## src/rtl/jhash_core.sv

```systemverilog
// rtl/jhash_core.sv - lookup3-style iterative hash engine
// Mixes 96-bit blocks into a/b/c one row per cycle, then runs the final avalanche on done.
module jhash_core #(
    parameter logic [31:0] INITVAL = 32'hdeadbeef
) (
    input  logic        clk,
    input  logic        rst,
    input  logic        ce,
    input  logic [31:0] stream_data0,
    input  logic [31:0] stream_data1,
    input  logic [31:0] stream_data2,
    input  logic        stream_valid,
    input  logic        stream_done,
    input  logic [1:0]  stream_left,
    output logic        stream_ack,
    output logic [31:0] hash_out,
    output logic        hash_valid,
    output logic        busy,
    output logic [1:0]  last_left
);
    typedef enum logic [1:0] {S_IDLE, S_MIX, S_FIN, S_DONE} state_t;

    state_t      state_q, state_d;
    logic [2:0]  step_q, step_d;
    logic [31:0] a_q, a_d, b_q, b_d, c_q, c_d;
    logic [1:0]  last_left_q, last_left_d;
    logic        hash_valid_q, hash_valid_d;

    function automatic logic [31:0] rotl(input logic [31:0] x, input logic [4:0] k);
        return (x << k) | (x >> (6'd32 - {1'b0, k}));
    endfunction

    // Upstream pops its source in the same cycle, so ack cannot be registered.
    assign stream_ack = ce & (state_q == S_IDLE) & stream_valid;

    always_comb begin
        state_d      = state_q;
        step_d       = step_q;
        a_d          = a_q;
        b_d          = b_q;
        c_d          = c_q;
        last_left_d  = last_left_q;
        hash_valid_d = hash_valid_q;
        if (ce) begin
            case (state_q)
                S_IDLE: begin
                    if (stream_valid) begin
                        a_d         = a_q + stream_data0;
                        b_d         = b_q + stream_data1;
                        c_d         = c_q + stream_data2;
                        last_left_d = stream_left;
                        step_d      = 3'd0;
                        state_d     = S_MIX;
                    end else if (stream_done) begin
                        step_d  = 3'd0;
                        state_d = S_FIN;
                    end
                end
                S_MIX: begin
                    case (step_q)
                        3'd0: begin a_d = (a_q - c_q) ^ rotl(c_q, 5'd4);  c_d = c_q + b_q; end
                        3'd1: begin b_d = (b_q - a_q) ^ rotl(a_q, 5'd6);  a_d = a_q + c_q; end
                        3'd2: begin c_d = (c_q - b_q) ^ rotl(b_q, 5'd8);  b_d = b_q + a_q; end
                        3'd3: begin a_d = (a_q - c_q) ^ rotl(c_q, 5'd16); c_d = c_q + b_q; end
                        3'd4: begin b_d = (b_q - a_q) ^ rotl(a_q, 5'd19); a_d = a_q + c_q; end
                        default: begin c_d = (c_q - b_q) ^ rotl(b_q, 5'd4); b_d = b_q + a_q; end
                    endcase
                    step_d = step_q + 3'd1;
                    if (step_q == 3'd5) begin
                        step_d  = 3'd0;
                        state_d = S_IDLE;
                    end
                end
                S_FIN: begin
                    case (step_q)
                        3'd0: c_d = (c_q ^ b_q) - rotl(b_q, 5'd14);
                        3'd1: a_d = (a_q ^ c_q) - rotl(c_q, 5'd11);
                        3'd2: b_d = (b_q ^ a_q) - rotl(a_q, 5'd25);
                        3'd3: c_d = (c_q ^ b_q) - rotl(b_q, 5'd16);
                        3'd4: a_d = (a_q ^ c_q) - rotl(c_q, 5'd4);
                        3'd5: b_d = (b_q ^ a_q) - rotl(a_q, 5'd14);
                        default: c_d = (c_q ^ b_q) - rotl(b_q, 5'd24);
                    endcase
                    step_d = step_q + 3'd1;
                    if (step_q == 3'd6) begin
                        step_d       = 3'd0;
                        state_d      = S_DONE;
                        hash_valid_d = 1'b1;
                    end
                end
                default: ;
            endcase
        end
    end

    always_ff @(posedge clk or posedge rst) begin
        if (rst) begin
            state_q      <= S_IDLE;
            step_q       <= 3'd0;
            a_q          <= INITVAL;
            b_q          <= INITVAL;
            c_q          <= INITVAL;
            last_left_q  <= 2'd0;
            hash_valid_q <= 1'b0;
        end else begin
            state_q      <= state_d;
            step_q       <= step_d;
            a_q          <= a_d;
            b_q          <= b_d;
            c_q          <= c_d;
            last_left_q  <= last_left_d;
            hash_valid_q <= hash_valid_d;
        end
    end

    assign hash_out   = c_q;
    assign hash_valid = hash_valid_q;
    assign busy       = (state_q == S_MIX) || (state_q == S_FIN);
    assign last_left  = last_left_q;
endmodule
```

## config.mk

```make
export PLATFORM = asap7
export DESIGN_NAME = jhash_core
export DESIGN_NICKNAME = d
export VERILOG_FILES = /design/src/rtl/jhash_core.sv
export SDC_FILE = /design/constraint.sdc
export NUM_CORES = 1
export LEC_CHECK = 0
export ABC_AREA = 1
export BUFFER_PORTS_ARGS = -buffer_cell BUFx4_ASAP7_75t_R
export CAP_MARGIN = 20
export CORE_MARGIN = 1
export CORE_UTILIZATION = 59
export CORNER = BC
export CTS_CLUSTER_SIZE = 20
export DETAILED_ROUTE_END_ITERATION = 10
export GPL_TIMING_DRIVEN = 0
export HOLD_SLACK_MARGIN = 5.0
export PLACE_DENSITY = 0.84
export SYNTH_ARGS = -nofsm -noshare
export SYNTH_HDL_FRONTEND = slang
export SYNTH_SLANG_ARGS = --single-unit
```

## constraint.sdc

```tcl
# times in ps, capacitances in fF
create_clock -name clk -period 670 [get_ports clk]
set_input_delay 134 -clock clk [delete_from_list [all_inputs] [get_ports clk]]
set_output_delay 134 -clock clk [all_outputs]
set_load 10 [all_outputs]
```

==> flow_summary.toml, run 1 <==
[floorplan]
rows = 118
core_area_sq_mm = 0.00102
start_util_pct = 59.5
die_area_sq_mm = 0.00116
io_pins = 140
fp.dieH_um = 34.0
die_w_um = 34.0

[clocking]
clkLatencyLatePin_ps = 51
cts_made_buffers = 9
holdBufCountCts = 0
ctsResizeCount = 0
htree_num_levels = 3
cts_tree = "built"
cts_setup_buffers = 0
clk_pin_slew_worst_paths_ps = 18
clockBufferDepth = 2
cts-root-buf = "BUFx8"
clkSinkCount = 104

[final_layout]
seqCellArea_sq_um = 39.4
multi_input_area_sq_um = 515
final_common_cell = "NOR2x1"
layout_common_cells = "NOR2x1, INVx1, NAND2x1"
antenna_cells = 0
instances_no_fill = 6465
syn_to_final_growth_pct = 5.08
stdcell_area_sq_um = 637
num-fill-cells = 5578
drive_gt1_share_pct = 24.2
nets = 6281

[sta]
finClkSkew_ps = 4.74
max_freq_ghz = 1.89
slew_violations = 0
rsz0062_at_grt = "no"
fin_crit_ps = 528
post-route-period-util_pct = 78.8
worst_pin_slew_ps = 184
fin_ws_ps = 142
slew-limit-headroom_pct = 42.4
finalHoldWorstSlack_ps = 38.1
hold_violations = 0
setup_viol = 0

[setup_path]
critPathMaxFanout = 10
cp.required_ps = 536
crit_arrival_ps = 394
endpoint_kind = "output pin"
path_class = "flop to output pin"
cp-start-kind = "flop"

[detailed_routing]
drtIter0Drc = 1289
m2_length_um = 5940
num_vias = 57300
wl_per_cell_um = 3.53
highest_layer = "M7"
routed-wl-m4_um = 4840
drt-vias-per-instance = 8.86
dr_wl_m3_um = 9820
routed_wl_um = 22800
antenna_left = 0
drc = 0
drt_first_pass_iters = 5

[yosys]
yosysUniqueCellTypes = 44
syn_inst = 5909
netlist_area_sq_um = 606
async_flop_share_pct = 100
yosysSeqAreaShare_pct = 6.51
synth-seq-cells = 104
synthFlopType = "DFFASRHQNx1"
synth_area_per_cell_sq_um = 0.103
ys_warn_count = 1

[global_routing]
grt_first_pass_wirelength_um = 31100
grt_max_degree = 42
grt-ovfl-total = 0
first_global_vias = 48900
track_usage_pct = 22.9

[place]
post_dp_cell_area_sq_um = 634
placedCellCount = 6449
io_buffers = 139
routabilityCongestion = 0.736
dp_hpwl_um = 18600
place_ws_ps = 215

[outcome]
status = "finished clean"

[run]
max-cap-violations = 0

[worst_hold_path]
hold_path.class = "flop to flop"
layer usage:
metal | global-route usage [%] | up-vias
M3 | 42.1 | 6612
M4 | 14.6 | 1336
M6 | 1.07 | 57
M7 | 1.92 | -
M2 | 43.9 | 29400
M1 | - | 19600
M5 | 10.7 | 193
through the flow:
step                      TNS [ps]  util [%]
final                            0      62.5
after global routing             0      62.5
after CTS                        0      62.5
after detailed placement         0      62.2
after global placement       -2.84      62.2
after floorplan                  0         -
path summary, 6_finish.rpt:
kind | startpoint | to | slack [ps] | cells past startpoint
worst max-delay path | state_q[1] | busy | 142 | 8
worst min-delay path | hash_valid | hash_valid | 38 | 1
worst max register to register | step_q[2] | b_q[30] | 233 | 21
worst min register to register | hash_valid | hash_valid | 38 | 1
max in group asynchronous | rst | a_q[21] | 393 | 4
min in group asynchronous | rst | b_q[22] | 104 | 2
cells by family after synthesis:
kind of cell               Yosys count  share of synthesized area, %
DFF                                104                          6.51
and+or+nand+nor                   2240                          33.8
buffers and inverters             1003                          8.55
adders and majority gates           38                         0.991
other                                1                       0.00722
xor gates and xnor gates           464                          12.3
AOI/OAI and AO/OA                 2059                          37.8
worst max-delay path, cell delays in order (launching register included):
cell	delay, ps
DFFASRHQNx1	40
BUFx2	20
INVx1	14
NOR2x1	42
NOR2x1	22
INVx1	42
BUFx2	47
BUFx2	42
BUFx4	42
cell usage after synthesis (12+ instances only):
master | n | area (sq um)
NOR3x1 | 46 | 7.38
OAI22x1 | 30 | 4.37
FAx1 | 14 | 2.86
BUFx2 | 190 | 13.9
AO22x1 | 12 | 1.57
XOR2x2 | 319 | 51.2
BUFx3 | 14 | 1.22
NOR2x1 | 895 | 78.3
DFFASRHQNx1 | 104 | 39.4
AOI211x1 | 13 | 2.27
AO21x1 | 509 | 44.5
AOI22x1 | 62 | 9.04
NAND3x1 | 55 | 8.82
AOI221x1 | 18 | 3.67
OAI21x1 | 589 | 68.7
XNOR2x2 | 145 | 23.3
OA211x2 | 20 | 2.33
NAND2x1 | 727 | 63.6
MAJx2 | 24 | 3.15
AOI21x1 | 612 | 71.4
INVx1 | 773 | 33.8
OA21x2 | 160 | 16.3
AND2x2 | 362 | 31.7
AND3x1 | 75 | 6.56
OR2x2 | 38 | 3.32
AO221x1 | 16 | 2.33
NAND2x2 | 13 | 1.90
NOR2x2 | 13 | 1.90
registers in the layout, indices dropped and copies added (netlist names):
| name | cells |
|---|---|
| a_q | 32 |
| b_q | 32 |
| hash_out | 32 |
| hash_valid | 1 |
| last_left | 2 |
| state_q | 2 |
| step_q | 3 |
final cells by class:
cell class / count / area share [%]
Timing Repair Buffer: 141 / 2.33
Inverter: 781 / 5.39
Tie cell: 104 / 0.714
Clock buffer: 10 / 0.284
Multi-Input combinational cell: 4801 / 80.8
Buffer: 222 / 2.75
Sequential cell: 104 / 6.19
Tap cell: 296 / 1.36
Clock inverter: 6 / 0.158
Power of run 1 is left out: the tool's default activity adds up to more than one toggle a clock period on the data nets, which glitch-free logic cannot reach.
==> inputs of run 2 (changes only) <==
--- a/config.mk
+++ b/config.mk
@@ -15,7 +15,7 @@
 export DETAILED_ROUTE_END_ITERATION = 10
 export GPL_TIMING_DRIVEN = 0
 export HOLD_SLACK_MARGIN = 5.0
-export PLACE_DENSITY = 0.84
+export PLACE_DENSITY = 0.87
 export SYNTH_ARGS = -nofsm -noshare
 export SYNTH_HDL_FRONTEND = slang
 export SYNTH_SLANG_ARGS = --single-unit
==> constraint.sdc (replaced) <==
# times in ps, capacitances in fF
create_clock -name clk -period 450 [get_ports clk]
set_input_delay 90 -clock clk [delete_from_list [all_inputs] [get_ports clk]]
set_output_delay 90 -clock clk [all_outputs]
set_load 10 [all_outputs]
==> flow_summary.toml, run 2 (synthesized netlist as in run 1, its figures left out) <==
[place]
place_ws_ps = 29.6
dp_hpwl_um = 18500
routabilityCongestion = 0.739
io_buffers = 139
placedCellCount = 6449

[sta]
max_freq_ghz = 2.24
fin_crit_ps = 446
rsz0062_at_grt = "no"
setup_viol = 0
slew-limit-headroom_pct = 51.8
worst_pin_slew_ps = 154
slew_violations = 0
post-route-period-util_pct = 99.1
hold_violations = 0
fin_ws_ps = 4.11
finClkSkew_ps = 8.16
tns_ps = 0

[global_routing]
track_usage_pct = 22.7
grt-ovfl-total = 0
first_global_vias = 49500
grt_max_degree = 40
grt_first_pass_wirelength_um = 31100

[setup_path]
cp-start-kind = "flop"
r2r_slack_ps = 13
reg2reg_depth = 22
path_class = "flop to output pin"
endpoint_kind = "output pin"
cp.required_ps = 360
critPathMaxFanout = 10
crit_arrival_ps = 356
r2r_end = "b_q[30]"
reg2reg_from = "step_q[1]"

[floorplan]
rows = 118
die_area_sq_mm = 0.00116
start_util_pct = 59.5
io_pins = 140
die_w_um = 34.0
fp.dieH_um = 34.0
core_area_sq_mm = 0.00102

[final_layout]
drive_gt1_share_pct = 24.3
final_core_util_pct = 62.5
instances_no_fill = 6465
layout_common_cells = "NOR2x1, INVx1, NAND2x1"
final_common_cell = "NOR2x1"
nets = 6281
antenna_cells = 0
syn_to_final_growth_pct = 5.11

[outcome]
status = "finished clean"

[clocking]
clockBufferDepth = 2
htree_num_levels = 3
cts_made_buffers = 9
ctsResizeCount = 3
cts-root-buf = "BUFx8"
clkLatencyLatePin_ps = 54
cts_tree = "built"
clkSinkCount = 104
holdBufCountCts = 0
clk_pin_slew_worst_paths_ps = 18
cts_setup_buffers = 0

[detailed_routing]
drc = 0
antenna_left = 0
drt-vias-per-instance = 8.88
routed_wl_um = 22600
drt_first_pass_iters = 5
wl_per_cell_um = 3.50
num_vias = 57400
drtIter0Drc = 1179

[worst_hold_path]
hold_path.class = "flop to flop"
hp-start = "hash_valid"
whs_endpoint = "hash_valid"
hold_depth = 1

[run]
max-cap-violations = 0
run 2: changes by cell type in the layout (fill, tap and decap cells not counted):
cell / previous run / this run
BUFx12: 1 / 3
BUFx2: 190 / 189
BUFx3: 14 / 15
CKINVDCx6p67: 1 / 0
INVx1: 772 / 771
INVx2: 7 / 8
INVx3: 3 / 2
NOR2x1: 895 / 894
NOR2x2: 13 / 14
run 2: critical path, cell delays in order, from the launching register on:
cell and delay, ps:
DFFASRHQNx1 55, INVx1 22, NOR2x1 39, NOR2x1 26, INVx2 25, BUFx3 35
BUFx2 42, BUFx4 39
run 2: worst max path at each step:
stage / from / to / slack (ps)
after floorplan: rst / a_q[0] / 7
after global placement: rst / a_q[31] / -167
after detailed placement: step_q[1] / b_q[30] / 30
after CTS: state_q[0] / busy / 9
after global routing: state_q[0] / busy / 0.5
final: state_q[0] / busy / 4
run 2: routing by layer:
metal	GRT usage (%)	vias to the layer above	wire (um)
M1	-	19600	-
M2	43.8	29400	5780
M3	41.7	6718	9660
M4	13.7	1433	4740
M5	12.5	203	2120
M6	0.670	24	252
M7	0.706	-	85
run 2: final cells by class:
class | instances | area [sq um]
plain buffers | 222 | 17.5
clock buffers | 12 | 2.27
clock inverters | 4 | 0.583
fillers | 5326 | 382
inverters | 781 | 34.4
multi-input cells | 4801 | 515
flip-flops and latches | 104 | 39.4
well taps | 296 | 8.63
tie cells | 104 | 4.55
repair buffers | 141 | 14.8
run 2: through the flow:
step	hold WS [ps]	cell area, sq um
global route	39.0	637
finish	38.2	637
floorplan	35.9	610
global placement	37.6	633
CTS	38.3	637
detailed placement	37.7	634
Power of run 2 is left out for the same reason.
